===== src/rtl/riscv_pkg.sv =====
// -----------------------------------------------------------------------------
// riscv_pkg
// Purpose : ISA-level constants shared across the fetch pipeline.
// Ports   : none (package).
// -----------------------------------------------------------------------------
package riscv_pkg;

    // Width of one (uncompressed) instruction word.
    localparam int unsigned ILEN = 32;

endpackage : riscv_pkg


===== src/rtl/arv_pkg.sv =====
// -----------------------------------------------------------------------------
// arv_pkg
// Purpose : Core-level types shared by the fetch stages: physical address
//           width, the fetch_1 -> fetch_2 PC bundle, the fetch_2 FSM states
//           and the fetch_2 output-buffer entry.
// Ports   : none (package).
// Config  : ARV_FETCH_2_FAULT_EN adds a fault bit to fetch_2_entry_t.
// -----------------------------------------------------------------------------
package arv_pkg;

    import riscv_pkg::*;

    localparam int unsigned PHY_ADDR_SIZE = 32;

    // PC stream produced by fetch_1.
    typedef struct packed {
        logic [PHY_ADDR_SIZE-1:0] pc;
        logic                     valid;
    } fetch_1_t;

    typedef enum logic [1:0] {
        IDLE  = 2'd0,   // waiting for a PC (and for credit)
        REQ   = 2'd1,   // presenting the read request to memory
        WAIT  = 2'd2,   // request accepted, waiting for the response
        DRAIN = 2'd3    // flushed while a response is owed; swallow it
    } fetch_2_state_e;

    // One buffered instruction as presented to decode.
    typedef struct packed {
        logic [PHY_ADDR_SIZE-1:0] pc;
        logic [ILEN-1:0]          instr;
`ifdef ARV_FETCH_2_FAULT_EN
        logic                     fault;
`endif
    } fetch_2_entry_t;

endpackage : arv_pkg


===== src/rtl/fetch_2_fifo.sv =====
// -----------------------------------------------------------------------------
// fetch_2_fifo
// Purpose : Small synchronous FIFO holding fetched {pc, instr} entries.
//           DEPTH must be a power of two so the pointers wrap for free.
//           clear_i empties the FIFO and overrides push/pop in that cycle.
// Ports   :
//   clk_i, rst_ni   clock, async active-low reset
//   clear_i         drop all entries
//   push_i          write push_data_i at the tail (ignored when full)
//   push_data_i     entry to write
//   pop_i           retire the head (ignored when empty)
//   head_o          current head entry (undefined contents when empty)
//   count_o         number of valid entries
//   empty_o, full_o occupancy flags
// -----------------------------------------------------------------------------
module fetch_2_fifo #(
    parameter int unsigned DEPTH   = 2,
    parameter type         entry_t = logic
) (
    input  logic                         clk_i,
    input  logic                         rst_ni,
    input  logic                         clear_i,
    input  logic                         push_i,
    input  entry_t                       push_data_i,
    input  logic                         pop_i,
    output entry_t                       head_o,
    output logic [$clog2(DEPTH+1)-1:0]   count_o,
    output logic                         empty_o,
    output logic                         full_o
);

    localparam int unsigned PTR_W = (DEPTH > 1) ? $clog2(DEPTH) : 1;
    localparam int unsigned CNT_W = $clog2(DEPTH + 1);

    entry_t              mem_q [DEPTH];
    logic [PTR_W-1:0]    wr_ptr_q;
    logic [PTR_W-1:0]    rd_ptr_q;
    logic [CNT_W-1:0]    count_q;
    logic                do_push;
    logic                do_pop;

    assign empty_o = (count_q == '0);
    assign full_o  = (count_q == CNT_W'(DEPTH));
    assign count_o = count_q;
    assign head_o  = mem_q[rd_ptr_q];

    assign do_push = push_i && !full_o;
    assign do_pop  = pop_i  && !empty_o;

    always_ff @(posedge clk_i or negedge rst_ni) begin
        if (!rst_ni) begin
            wr_ptr_q <= '0;
            rd_ptr_q <= '0;
            count_q  <= '0;
        end else if (clear_i) begin
            wr_ptr_q <= '0;
            rd_ptr_q <= '0;
            count_q  <= '0;
        end else begin
            if (do_push) wr_ptr_q <= wr_ptr_q + PTR_W'(1);
            if (do_pop)  rd_ptr_q <= rd_ptr_q + PTR_W'(1);
            // Simultaneous push and pop leaves the occupancy unchanged.
            case ({do_push, do_pop})
                2'b10:   count_q <= count_q + CNT_W'(1);
                2'b01:   count_q <= count_q - CNT_W'(1);
                default: count_q <= count_q;
            endcase
        end
    end

    // NOTE: storage is deliberately not reset; count_q alone decides which
    // entries are meaningful, and leaving the array unreset lets it map onto
    // plain registers or LUT RAM without a reset network.
    always_ff @(posedge clk_i) begin
        if (do_push && !clear_i) begin
            mem_q[wr_ptr_q] <= push_data_i;
        end
    end

endmodule : fetch_2_fifo


===== src/rtl/fetch_2.sv =====
// -----------------------------------------------------------------------------
// fetch_2
// Purpose : Second fetch stage. Accepts PCs from fetch_1, issues at most one
//           outstanding instruction-memory read, and buffers the returned
//           {pc, instr} words in order for decode. A PC is accepted only
//           while the output FIFO has room, so the FIFO cannot overflow.
//           flush_i discards buffered and in-flight work; stall_i only holds
//           the FIFO head.
// Ports   :
//   clk_i, rst_ni          clock, async active-low reset
//   f1_valid_i/f1_pc_i     PC from fetch_1;  f1_ready_o accepts it
//   flush_i, stall_i       pipeline control
//   imem_req_valid_o/addr  read request;     imem_req_ready_i accepts it
//   imem_rsp_valid_i/data  read response
//   out_valid_o/pc/instr   FIFO head presented to decode
// Config  : ARV_FETCH_2_FAULT_EN adds imem_rsp_err_i and out_fault_o;
//           misaligned PCs then produce a fault entry instead of a request.
// -----------------------------------------------------------------------------
module fetch_2
    import riscv_pkg::*;
    import arv_pkg::*;
#(
    parameter int unsigned BUF_DEPTH = 2,
    parameter int unsigned ADDR_W    = PHY_ADDR_SIZE
) (
    input  logic              clk_i,
    input  logic              rst_ni,
    input  logic              f1_valid_i,
    input  logic [ADDR_W-1:0] f1_pc_i,
    output logic              f1_ready_o,
    input  logic              flush_i,
    input  logic              stall_i,
    output logic              imem_req_valid_o,
    output logic [ADDR_W-1:0] imem_req_addr_o,
    input  logic              imem_req_ready_i,
    input  logic              imem_rsp_valid_i,
    input  logic [ILEN-1:0]   imem_rsp_data_i,
`ifdef ARV_FETCH_2_FAULT_EN
    input  logic              imem_rsp_err_i,
    output logic              out_fault_o,
`endif
    output logic              out_valid_o,
    output logic [ADDR_W-1:0] out_pc_o,
    output logic [ILEN-1:0]   out_instr_o
);

    localparam int unsigned CNT_W = $clog2(BUF_DEPTH + 1);

    fetch_1_t       f1_in;
    fetch_2_state_e state_q, state_d;
    logic [ADDR_W-1:0] pc_q, pc_d;

    logic           fifo_push;
    logic           fifo_pop;
    fetch_2_entry_t fifo_push_data;
    fetch_2_entry_t fifo_head;
    logic [CNT_W-1:0] fifo_count;
    logic           fifo_empty;
    logic           fifo_full;

`ifdef ARV_FETCH_2_FAULT_EN
    // A misaligned PC was accepted last cycle; its fault entry is pushed now.
    logic           fault_pend_q, fault_pend_d;
`endif

    assign f1_in.pc    = PHY_ADDR_SIZE'(f1_pc_i);
    assign f1_in.valid = f1_valid_i;

    // ---------------------------------------------------------------------
    // Next-state / output logic
    // ---------------------------------------------------------------------
    // NOTE: every signal driven here gets a default first, so no path through
    // the case statement can leave one unassigned and infer a latch.
    always_comb begin
        state_d          = state_q;
        pc_d             = pc_q;
        f1_ready_o       = 1'b0;
        imem_req_valid_o = 1'b0;
        fifo_push        = 1'b0;
        fifo_push_data   = '0;
`ifdef ARV_FETCH_2_FAULT_EN
        fault_pend_d     = 1'b0;
`endif

        unique case (state_q)
            IDLE: begin
`ifdef ARV_FETCH_2_FAULT_EN
                if (fault_pend_q && !flush_i) begin
                    fifo_push            = 1'b1;
                    fifo_push_data.pc    = PHY_ADDR_SIZE'(pc_q);
                    fifo_push_data.fault = 1'b1;
                end
                f1_ready_o = !flush_i && !fifo_full && !fault_pend_q;
`else
                // Credit: a PC is taken only when its result is sure to fit.
                f1_ready_o = !flush_i && !fifo_full;
`endif
                if (f1_in.valid && f1_ready_o) begin
                    pc_d = ADDR_W'(f1_in.pc);
`ifdef ARV_FETCH_2_FAULT_EN
                    if (f1_in.pc[1:0] != 2'b00) fault_pend_d = 1'b1;
                    else                        state_d      = REQ;
`else
                    state_d = REQ;
`endif
                end
            end

            REQ: begin
                // The request stays up during a flush cycle; if memory takes
                // it anyway, its response is still owed and must be drained.
                imem_req_valid_o = 1'b1;
                if (flush_i)               state_d = imem_req_ready_i ? DRAIN : IDLE;
                else if (imem_req_ready_i) state_d = WAIT;
            end

            WAIT: begin
                if (imem_rsp_valid_i) begin
                    state_d = IDLE;
                    if (!flush_i) begin
                        fifo_push            = 1'b1;
                        fifo_push_data.pc    = PHY_ADDR_SIZE'(pc_q);
`ifdef ARV_FETCH_2_FAULT_EN
                        fifo_push_data.instr = imem_rsp_err_i ? '0 : imem_rsp_data_i;
                        fifo_push_data.fault = imem_rsp_err_i;
`else
                        fifo_push_data.instr = imem_rsp_data_i;
`endif
                    end
                end else if (flush_i) begin
                    state_d = DRAIN;
                end
            end

            DRAIN: begin
                if (imem_rsp_valid_i) state_d = IDLE;
            end

            default: state_d = IDLE;
        endcase
    end

`ifdef ARV_FETCH_2_FAULT_EN
    // Misaligned PCs never reach REQ, so the latched PC is already the address.
    assign imem_req_addr_o = pc_q;
`else
    assign imem_req_addr_o = {pc_q[ADDR_W-1:2], 2'b00};
`endif

    // ---------------------------------------------------------------------
    // State register
    // ---------------------------------------------------------------------
    // NOTE: sequential state uses non-blocking assignments so every register
    // samples pre-edge values, independent of block evaluation order.
    always_ff @(posedge clk_i or negedge rst_ni) begin
        if (!rst_ni) begin
            state_q      <= IDLE;
            pc_q         <= '0;
`ifdef ARV_FETCH_2_FAULT_EN
            fault_pend_q <= 1'b0;
`endif
        end else begin
            state_q      <= state_d;
            pc_q         <= pc_d;
`ifdef ARV_FETCH_2_FAULT_EN
            fault_pend_q <= fault_pend_d;
`endif
        end
    end

    // ---------------------------------------------------------------------
    // Output buffer
    // ---------------------------------------------------------------------
    assign fifo_pop = out_valid_o && !stall_i;

    fetch_2_fifo #(
        .DEPTH   (BUF_DEPTH),
        .entry_t (fetch_2_entry_t)
    ) u_fifo (
        .clk_i       (clk_i),
        .rst_ni      (rst_ni),
        .clear_i     (flush_i),
        .push_i      (fifo_push),
        .push_data_i (fifo_push_data),
        .pop_i       (fifo_pop),
        .head_o      (fifo_head),
        .count_o     (fifo_count),
        .empty_o     (fifo_empty),
        .full_o      (fifo_full)
    );

    // Head fields are masked while empty so the unreset storage never shows.
    assign out_valid_o = !fifo_empty;
    assign out_pc_o    = fifo_empty ? '0 : ADDR_W'(fifo_head.pc);
    assign out_instr_o = fifo_empty ? '0 : fifo_head.instr;
`ifdef ARV_FETCH_2_FAULT_EN
    assign out_fault_o = fifo_empty ? 1'b0 : fifo_head.fault;
`endif

    // Occupancy is fully captured by the full flag at this level.
    logic unused_count;
    assign unused_count = ^fifo_count;

endmodule : fetch_2

===== config.mk =====
export PLATFORM = asap7
export DESIGN_NAME = fetch_2
export DESIGN_NICKNAME = d
export VERILOG_FILES = /design/src/rtl/riscv_pkg.sv /design/src/rtl/arv_pkg.sv /design/src/rtl/fetch_2_fifo.sv /design/src/rtl/fetch_2.sv
export SDC_FILE = /design/constraint.sdc
export NUM_CORES = 1
export LEC_CHECK = 0
export ABC_AREA = 1
export BUFFER_PORTS_ARGS = -buffer_cell BUFx2_ASAP7_75t_R
export CAP_MARGIN = 20
export CORE_ASPECT_RATIO = 0.8
export CORE_MARGIN = 0.75
export CORE_UTILIZATION = 45
export CORNER = BC
export DETAILED_ROUTE_END_ITERATION = 8
export PLACE_DENSITY_LB_ADDON = 0.05
export SETUP_SLACK_MARGIN = 20.0
export SLEW_MARGIN = 0
export SYNTH_ARGS = -nofsm -noshare
export SYNTH_HDL_FRONTEND = slang
export SYNTH_SLANG_ARGS = --single-unit

===== constraint.sdc =====
# times in ps, capacitances in fF
create_clock -name clk_i -period 550 [get_ports clk_i]
set_input_delay 110 -clock clk_i [delete_from_list [all_inputs] [get_ports clk_i]]
set_output_delay 110 -clock clk_i [all_outputs]
set_load 3 [all_outputs]

==> results.sh, run 1 <==
export IMPL_comb_power_share_pct=38.2
export IMPL_synth_cell_type_count=27
export IMPL_wl_per_cell_um=1.80
export IMPL_drcViolationCount=0
export IMPL_hold_viol=0
export IMPL_drt_first_pass_iters=4
export IMPL_dp_slack_ps=210
export IMPL_crit_required_ps=440
export IMPL_r2r_start="state_q[1]"
export IMPL_setup_tns_ps=0
export IMPL_crit_path_end_kind="output port"
export IMPL_register_area_um2=51.7
export IMPL_start_util_pct=45.8
export IMPL_ant_nets=0
export IMPL_cp_max_fo=65
export IMPL_grt_use_total_pct=8.49
export IMPL_crit_path_start="u_fifo.count_o[0]"
export IMPL_hp_start="u_fifo.mem_q[1][3]"
export IMPL_final_area_um2=133
export IMPL_numCtsBuffers=17
export IMPL_relSlewSlack_pct=39.1
export IMPL_post_route_period_util_pct=74.4
export IMPL_max_cap_violations=0
export IMPL_p_seq_share_pct=40.9
export IMPL_multi_input_area_um2=48.6
export IMPL_start_kind="flop"
export IMPL_io_buffers=167
export IMPL_ys_flop_type="DFFHQNx1"
export IMPL_grt_max_degree=66
export IMPL_status="complete, no violations"
export IMPL_cts_buffer_depth=2
export IMPL_critPathKind="reg -> out"
export IMPL_post_dp_hpwl_um=1460
export IMPL_fin_nets=1178
export IMPL_ir_drop_mv=3.60
export IMPL_routed_wl_um=2210
export IMPL_via_per_inst=6.32
export IMPL_core_area_um2=260
export IMPL_dieArea_um2=316
export IMPL_synthTopCellsByCount="INVx1 (200), NOR2x1 (137), OA21x2 (130)"
export IMPL_min_period_ps=409
export IMPL_yosysMostFrequentCell="INVx1"
export IMPL_place_congestion=0.534
export IMPL_final_cells=1226
export IMPL_powerDensity_nw_per_um2=15600
export IMPL_fin_skew_ps=5.36
export IMPL_slew_viol_final=0
export IMPL_slowest_stage="INVx2"
export IMPL_clk_pin_slew_ps=18
export IMPL_slowest_delay_ps=71
export IMPL_critPathTopFamily="buffers and inverters"
export IMPL_setup_viol=0
export IMPL_crit_chain="AND2x2 > INVx2 > OA21x2 > OA21x2 > BUFx2"
export IMPL_postCtsResizedCells=0
export IMPL_synth_seq_area_share_pct=43.5
export IMPL_m3WireLength_um=953
export IMPL_arrival_ps=299
export IMPL_grt_pass1_wl_um=3460
export IMPL_fmax_ghz=2.44
export IMPL_syn_instance_count=967
export IMPL_wl_m4_um=166
export IMPL_die_h_um=16.0
export IMPL_hold_buffers=0
export IMPL_worstSkewPairLatency_ps=63
export IMPL_cellLeakagePower_uw=0.0761
export IMPL_p_sw_share_pct=33.9
export IMPL_synthDominantCellAreaShare_pct=31.4
export IMPL_synthTopCellsByArea="DFFHQNx1 (31%), DFFASRHQNx1 (12%), OA21x2 (11%), NOR2x1 (10%), AO21x2 (8.6%)"
export IMPL_yosysWarnings=1
export IMPL_place_area_um2=127
export IMPL_cp_buffers_inverters=2
export IMPL_setup_slack_ps=141
export IMPL_die_x_um=19.7
export IMPL_dp_cells=1194
export IMPL_pin_count=170
export IMPL_hold_slack_ps=44.8
export IMPL_n_antenna_cell=0
export IMPL_synth_seq_cells=166
export IMPL_syn_area_um2=119
export IMPL_dr_total_vias=7747
export IMPL_cts_sinks=166
export IMPL_drtIter0Drc=167
export IMPL_grt_overflow=0
export IMPL_intPower_uw=1370
export IMPL_p_sw_uw=707
export IMPL_cts_tree="built"
export IMPL_cts_root_buf="BUFx4"
export IMPL_tightest_slew_ps=195
export IMPL_drive_above_1_share_pct=40.0
export IMPL_area_growth_pct=12.1
export IMPL_first_global_vias=7054
export IMPL_grt_setup_unrepaired="no"
export IMPL_wl_m2_um=1020
export IMPL_hold_path_class="reg -> reg"
export IMPL_power_clock_fraction_pct=20.9
export IMPL_cts_setup_buffers=0
export IMPL_row_count=53
export IMPL_yosys_area_top_type="DFFHQNx1"
export IMPL_ys_async_sr_fraction_pct=22.9
export IMPL_crit_top_cell="OA21x2"
export IMPL_avgSynthCellArea_um2=0.123
export IMPL_fillers=1473
export IMPL_ctsHtreeMaxLevel=4
-- registers in the layout (all words and copies together), names as in the netlist --
signal	count
state_q	2
u_fifo.wr_ptr_q	1
u_fifo.rd_ptr_q	1
u_fifo.count_o	2
u_fifo.mem_q	128
pc_q	32
-- routing by layer --
metal | GRT usage (%) | vias to the layer above | part of all wire, %
M3 | 15.2 | 329 | 43
M6 | 0 | 0 | 0
M7 | 0 | - | 0
M2 | 21.5 | 4122 | 46
M1 | - | 3200 | -
M4 | 2.86 | 96 | 7.5
M5 | 2.19 | 0 | 3.1
-- logic make-up (layout without fill, tap and decap cells) --
| logic type | count (synthesis) | after routing | share of synthesized area (%) |
|---|---|---|---|
| flip-flops | 166 | 166 | 43.5 |
| buffers and inverters | 295 | 410 | 15.6 |
| AO/OA/AOI/OAI | 302 | 302 | 25.4 |
| other | 2 | 40 | 0.0735 |
| AND/OR/NAND/NOR | 202 | 202 | 15.5 |
-- worst reg2reg max path, delay by kind of cell (launching register included) --
kind	cells	stage delay (ps)
AND/OR/NAND/NOR	4	126
buffers and inverters	2	63
AO/OA/AOI/OAI	1	20
flip-flops	1	57
-- final timing paths --
path / endpoint / slack [ps] / depth (start not counted)
min reg2reg: u_fifo.mem_q[1][3] / 45 / 2
max in group asynchronous: pc_q[4] / 445 / 1
max: out_instr_o[18] / 141 / 5
min in group asynchronous: pc_q[20] / 68 / 1
max reg2reg: u_fifo.mem_q[0][56] / 281 / 7
min: u_fifo.mem_q[1][3] / 45 / 2
-- power groups by stage --
stage,Sequential [µW],Clock (µW),Combinational [µW]
floorplan,855,0,695
global placement,868,0,796
detailed placement,869,0,796
CTS,853,441,800
global route,861,456,835
finish,851,436,795
-- area by class of cell --
class / instances / area share, %
clock inverters: 13 / 1.66
tie cells: 40 / 1.31
repair buffers: 175 / 9.78
well taps: 106 / 2.32
inverters: 203 / 6.75
flip-flops and latches: 166 / 38.8
clock buffers: 19 / 2.94
multi-input cells: 504 / 36.4
-- cells in the final DEF (no fill, tap or decap), types with 6 or more instances in the layout --
cell	Yosys	layout
TIEHIx1	1	38
OAI21x1	7	7
BUFx2	62	167
AOI21x1	7	7
DFFHQNx1	128	128
DFFASRHQNx1	38	38
NAND2x1	17	17
AND3x1	33	33
NOR2x1	137	137
INVx1	200	198
AO21x2	100	100
OA21x2	130	130
AO21x1	58	58
BUFx10	0	16
INVx6	0	6
-- through the flow --
step / total power (µW) / util (%)
3_5_place_dp: 1670 / 49.0
2_1_floorplan: 1550 / -
3_3_place_gp: 1660 / 49.0
4_1_cts: 2090 / 51.4
5_1_grt: 2150 / 51.4
6_report: 2080 / 51.4
Note: power is estimated with default switching activity, not from simulation.
==> run 2: changes to the inputs <==
==> constraint.sdc (replaced) <==
# times in ps, capacitances in fF
create_clock -name clk_i -period 410 [get_ports clk_i]
set_input_delay 82 -clock clk_i [delete_from_list [all_inputs] [get_ports clk_i]]
set_output_delay 82 -clock clk_i [all_outputs]
set_load 3 [all_outputs]
==> run 2 against run 1 <==
Net effect: core utilization grew 0.30 points; count of clock-buffer cells in the layout grew 1; combinational power grew 33%; die area is the same; first-iteration DRC count grew 1.2%; non-clock buffer count grew 5; sequential share of layout area shrank 0.23 points; total power grew 33%; register-to-register slack lost 140 ps; clock power grew 31%; critical endpoint is now out_instr_o[10]; largest cell class unchanged; highest routed layer unchanged.
==> results.sh, run 2 (synthesis results as in run 1) <==
export IMPL_cts_root_buf="BUFx4"
export IMPL_wl_m4_um=182
export IMPL_via_per_inst=6.26
export IMPL_final_cell_mix="INVx1 (198), BUFx2 (167), NOR2x1 (137)"
export IMPL_postCtsResizedCells=0
export IMPL_final_common_cell="INVx1"
export IMPL_critPathTopFamily="buffers and inverters"
export IMPL_max_cap_violations=0
export IMPL_crit_required_ps=328
export IMPL_cts_sinks=166
export IMPL_top_layer_used="M5"
export IMPL_hold_viol=0
export IMPL_post_dp_hpwl_um=1480
export IMPL_core_area_um2=260
export IMPL_worstSkewPairLatency_ps=63
export IMPL_tightest_slew_ps=144
export IMPL_fin_nets=1183
export IMPL_dr_total_vias=7709
export IMPL_critPathKind="reg -> out"
export IMPL_status="complete, no violations"
export IMPL_slew_viol_final=0
export IMPL_clk_pin_slew_ps=14
export IMPL_crit_path_end_kind="output port"
export IMPL_powerDensity_nw_per_um2=20600
export IMPL_fin_skew_ps=5.30
export IMPL_largest_reg_flops=128
export IMPL_crit_top_cell="OA21x2"
export IMPL_dieArea_um2=316
export IMPL_cp_buffers_inverters=3
export IMPL_place_congestion=0.544
export IMPL_routed_wl_um=2190
export IMPL_arrival_ps=283
export IMPL_ant_nets=0
export IMPL_io_buffers=167
export IMPL_ctsHtreeMaxLevel=4
export IMPL_wl_per_cell_um=1.77
export IMPL_grt_setup_unrepaired="no"
export IMPL_wl_m2_um=978
export IMPL_area_growth_pct=12.8
export IMPL_die_h_um=16.0
export IMPL_setup_tns_ps=0
export IMPL_m3WireLength_um=954
export IMPL_row_count=53
export IMPL_hold_path_class="in -> reg"
export IMPL_cts_setup_buffers=0
export IMPL_pin_count=170
export IMPL_drt_first_pass_iters=4
export IMPL_numCtsBuffers=17
export IMPL_grt_use_total_pct=8.48
export IMPL_cellLeakagePower_uw=0.0777
export IMPL_hold_slack_ps=33.9
export IMPL_drive_above_1_share_pct=40.3
export IMPL_first_global_vias=7206
export IMPL_grt_overflow=0
export IMPL_grt_max_degree=66
export IMPL_relSlewSlack_pct=54.9
export IMPL_cp_max_fo=39
export IMPL_fmax_ghz=2.74
export IMPL_start_kind="flop"
export IMPL_grt_pass1_wl_um=3470
export IMPL_regMostFlops="u_fifo.mem_q"
export IMPL_min_period_ps=365
export IMPL_start_util_pct=45.8
export IMPL_slowest_delay_ps=55
export IMPL_cts_buffer_depth=2
export IMPL_die_x_um=19.7
export IMPL_setup_viol=0
export IMPL_fillers=1487
export IMPL_cts_tree="built"
export IMPL_slowest_stage="DFFASRHQNx1"
export IMPL_post_route_period_util_pct=89.0
export IMPL_drcViolationCount=0
export IMPL_n_antenna_cell=0
export IMPL_largest_registers="u_fifo.mem_q: 128 flops, pc_q: 32 flops"
export IMPL_drtIter0Drc=169
export IMPL_final_util_pct=51.7
export IMPL_ir_drop_mv=5.06
export IMPL_crit_chain="AND2x2 > INVx2 > BUFx6f > OA21x2 > OA21x2 > BUFx2"
export IMPL_hold_buffers=0
## run 2: worst register-to-register path: stages, from the launching register on
cell and delay [ps]:
DFFASRHQNx1 58, INVx2 20, NAND3x1 22, NOR2x2 21, NAND2x2 57, BUFx3 51
NOR2x1 14, AO21x2 19
## run 2: worst paths after layout
path | endpoint | slack (ps) | cells after the start | from
max reg2reg | u_fifo.mem_q[1][31] | 143 | 7 | state_q[1]
min | pc_q[0] | 34 | 2 | f1_pc_i[0]
max | out_instr_o[10] | 45 | 6 | u_fifo.count_o[0]
max in group asynchronous | pc_q[3] | 333 | 1 | rst_ni
min in group asynchronous | pc_q[20] | 37 | 1 | rst_ni
min reg2reg | u_fifo.mem_q[1][6] | 45 | 2 | u_fifo.mem_q[1][6]
## run 2: layout make-up
cell class / count / area (µm²) / share of cell area (%)
clock buffers: 20 / 4.04 / 3.01
clock inverters: 12 / 1.92 / 1.43
inverters: 203 / 9.00 / 6.71
flip-flops and latches: 166 / 51.7 / 38.6
tie cells: 40 / 1.75 / 1.30
well taps: 106 / 3.09 / 2.30
repair buffers: 180 / 14.0 / 10.4
multi-input cells: 504 / 48.6 / 36.2
## run 2: metrics by stage
stage          power (µW)  std cells  instance area (µm²)  worst slack, ps
4_1_cts              2790       1231                  134             44.5
5_1_grt              2860       1231                  134             32.0
3_3_place_gp         2220       1199                  128              102
6_report             2770       1231                  134             45.1
3_5_place_dp         2230       1199                  128              102
2_1_floorplan        2080       1005                  121              155
## run 2: layer usage
metal	track usage, %	vias up
M7	0	-
M6	0	0
M5	2.36	0
M4	3.07	93
M3	15.7	319
M2	20.6	4087
M1	-	3210
## run 2: power by group
group | internal [µW] | switching, µW
combinational | 524 | 533
sequential | 1010 | 127
clock | 299 | 271
==> run 3: changes to the inputs <==
--- a/config.mk
+++ b/config.mk
@@ -13,6 +13,7 @@
 export CORE_UTILIZATION = 45
 export CORNER = BC
 export DETAILED_ROUTE_END_ITERATION = 8
+export GPL_TIMING_DRIVEN = 0
 export PLACE_DENSITY_LB_ADDON = 0.05
 export SETUP_SLACK_MARGIN = 20.0
 export SLEW_MARGIN = 0
==> run 3 against run 2 <==
Net effect: total power grew 4.5%; clock skew shrank 0.96 ps; sequential cell count is the same; sequential power is essentially flat; wire length grew 12%; register-to-register slack gained 51 ps; largest cell class unchanged.
==> results.sh, run 3 (synthesis results as in run 1) <==
export IMPL_core_area_um2=260
export IMPL_slowest_delay_ps=55
export IMPL_setup_viol=0
export IMPL_relSlewSlack_pct=53.4
export IMPL_grt_use_total_pct=9.52
export IMPL_post_route_period_util_pct=85.3
export IMPL_powerDensity_nw_per_um2=20400
export IMPL_cp_max_fo=10
export IMPL_final_common_cell="BUFx2"
export IMPL_use_m3_pct=17.7
export IMPL_setup_slack_ps=60.2
export IMPL_final_util_pct=54.5
export IMPL_fillers=1525
export IMPL_cts_tree="built"
export IMPL_clk_pin_slew_ps=13
export IMPL_post_dp_hpwl_um=1760
export IMPL_drive_above_1_share_pct=44.0
export IMPL_slowest_stage="DFFASRHQNx1"
export IMPL_arrival_ps=268
export IMPL_busiest_layer="M2"
export IMPL_min_period_ps=350
export IMPL_cts_sinks=166
export IMPL_drtIter0Drc=119
export IMPL_grt_overflow=0
export IMPL_regMostFlops="u_fifo.mem_q"
export IMPL_critPathTopFamily="buffers and inverters"
export IMPL_hold_viol=0
export IMPL_place_area_um2=136
export IMPL_critPathKind="reg -> out"
export IMPL_io_buffers=166
export IMPL_grt_setup_unrepaired="no"
export IMPL_grt_use_m2_pct=23.8
export IMPL_row_count=53
export IMPL_fin_nets=1261
export IMPL_routed_wl_um=2460
export IMPL_ir_drop_mv=4.53
export IMPL_grt_pass1_wl_um=3810
export IMPL_status="complete, no violations"
export IMPL_postCtsResizedCells=0
export IMPL_worstSkewPairLatency_ps=64
export IMPL_setup_tns_ps=0
export IMPL_gr_usage_m4_pct=2.77
export IMPL_place_congestion=0.570
export IMPL_cellLeakagePower_uw=0.0882
export IMPL_cts_buffer_depth=2
export IMPL_crit_path_end_kind="output port"
export IMPL_slew_viol_final=0
export IMPL_final_area_um2=141
export IMPL_crit_required_ps=328
export IMPL_tightest_slew_ps=149
export IMPL_cp_buffers_inverters=4
export IMPL_dr_total_vias=8219
export IMPL_via_per_inst=6.28
export IMPL_hold_path_class="in -> reg"
export IMPL_final_cell_mix="BUFx2 (230), INVx1 (200), NOR2x1 (137)"
export IMPL_fmax_ghz=2.86
export IMPL_cts_setup_buffers=0
export IMPL_ctsHtreeMaxLevel=4
export IMPL_crit_top_cell="BUFx2"
export IMPL_ant_nets=0
export IMPL_die_h_um=16.0
export IMPL_start_util_pct=45.8
export IMPL_max_cap_violations=0
export IMPL_hold_slack_ps=35.8
export IMPL_wl_per_cell_um=1.88
export IMPL_die_x_um=19.7
export IMPL_ff2ff_setup_slack_ps=194
export IMPL_drt_first_pass_iters=6
export IMPL_drcViolationCount=0
export IMPL_pin_count=170
export IMPL_n_antenna_cell=0
export IMPL_numCtsBuffers=17
export IMPL_start_kind="flop"
export IMPL_fin_skew_ps=4.34
export IMPL_largest_registers="u_fifo.mem_q: 128 flops, pc_q: 32 flops"
export IMPL_grt_max_degree=39
export IMPL_largest_reg_flops=128
export IMPL_crit_chain="AND2x2 > INVx1 > BUFx2 > BUFx2 > OA21x2 > OA21x2 > BUFx2"
export IMPL_first_global_vias=7721
export IMPL_area_growth_pct=18.9
export IMPL_dp_slack_ps=126
export IMPL_hold_buffers=0
export IMPL_dieArea_um2=316
export IMPL_cts_root_buf="BUFx4"
run 3: cell count changes in the layout (fill, tap and decap cells not counted), moves of 2 or more:
cell / previous run / this run
INVx4: 0 / 2
BUFx6f: 6 / 1
BUFx12f: 0 / 13
CKINVDCx5p33: 2 / 0
BUFx4f: 2 / 5
BUFx3: 6 / 13
INVx5: 5 / 3
BUFx2: 167 / 230
INVx2: 4 / 2
INVx1: 198 / 200
run 3: where the power goes:
| part | switching, µW | internal (µW) | total (µW) |
|---|---|---|---|
| Clock | 251 | 351 | 601 |
| Combinational | 563 | 590 | 1150 |
| Sequential | 123 | 1020 | 1140 |
| Total | 936 | 1960 | 2890 |
run 3: cell type report:
type	instances	area, µm²	area share (%)
clock buffers	25	5.03	3.56
flip-flops and latches	166	51.7	36.6
multi-input cells	504	48.6	34.4
clock inverters	7	0.642	0.453
inverters	203	8.97	6.34
tie cells	40	1.75	1.24
well taps	106	3.09	2.18
plain buffers	92	9.56	6.76
repair buffers	166	12.1	8.55
run 3: path summary, 6_finish.rpt:
path,startpoint,endpoint,depth (start not counted)
worst max-delay path,u_fifo.count_o[0],out_pc_o[29],7
min in group asynchronous,rst_ni,pc_q[20],1
worst min register to register,u_fifo.mem_q[1][63],u_fifo.mem_q[1][63],2
max in group asynchronous,rst_ni,pc_q[1],1
worst min-delay path,f1_pc_i[1],pc_q[1],2
worst max register to register,state_q[1],u_fifo.mem_q[0][31],7
run 3: metal layers:
layer	share of wire, %	wire length (µm)
M5	3.0	74
M3	44	1090
M6	0	0
M7	0	0
M2	45	1110
M4	7.7	189
run 3: per-stage QoR:
stage / total power (µW) / std cells
final: 2890 / 1309
after global routing: 2990 / 1309
after CTS: 2910 / 1309
after detailed placement: 2320 / 1277
after global placement: 2310 / 1277
after floorplan: 2080 / 1005
run 3: worst reg2reg max path, stage by stage, from the launching register on:
cell and delay, ps:
DFFASRHQNx1 57, INVx2 20, NAND3x1 22, NOR2x2 20, NAND2x2 19, BUFx4f 23
BUFx3 24, AO21x2 21
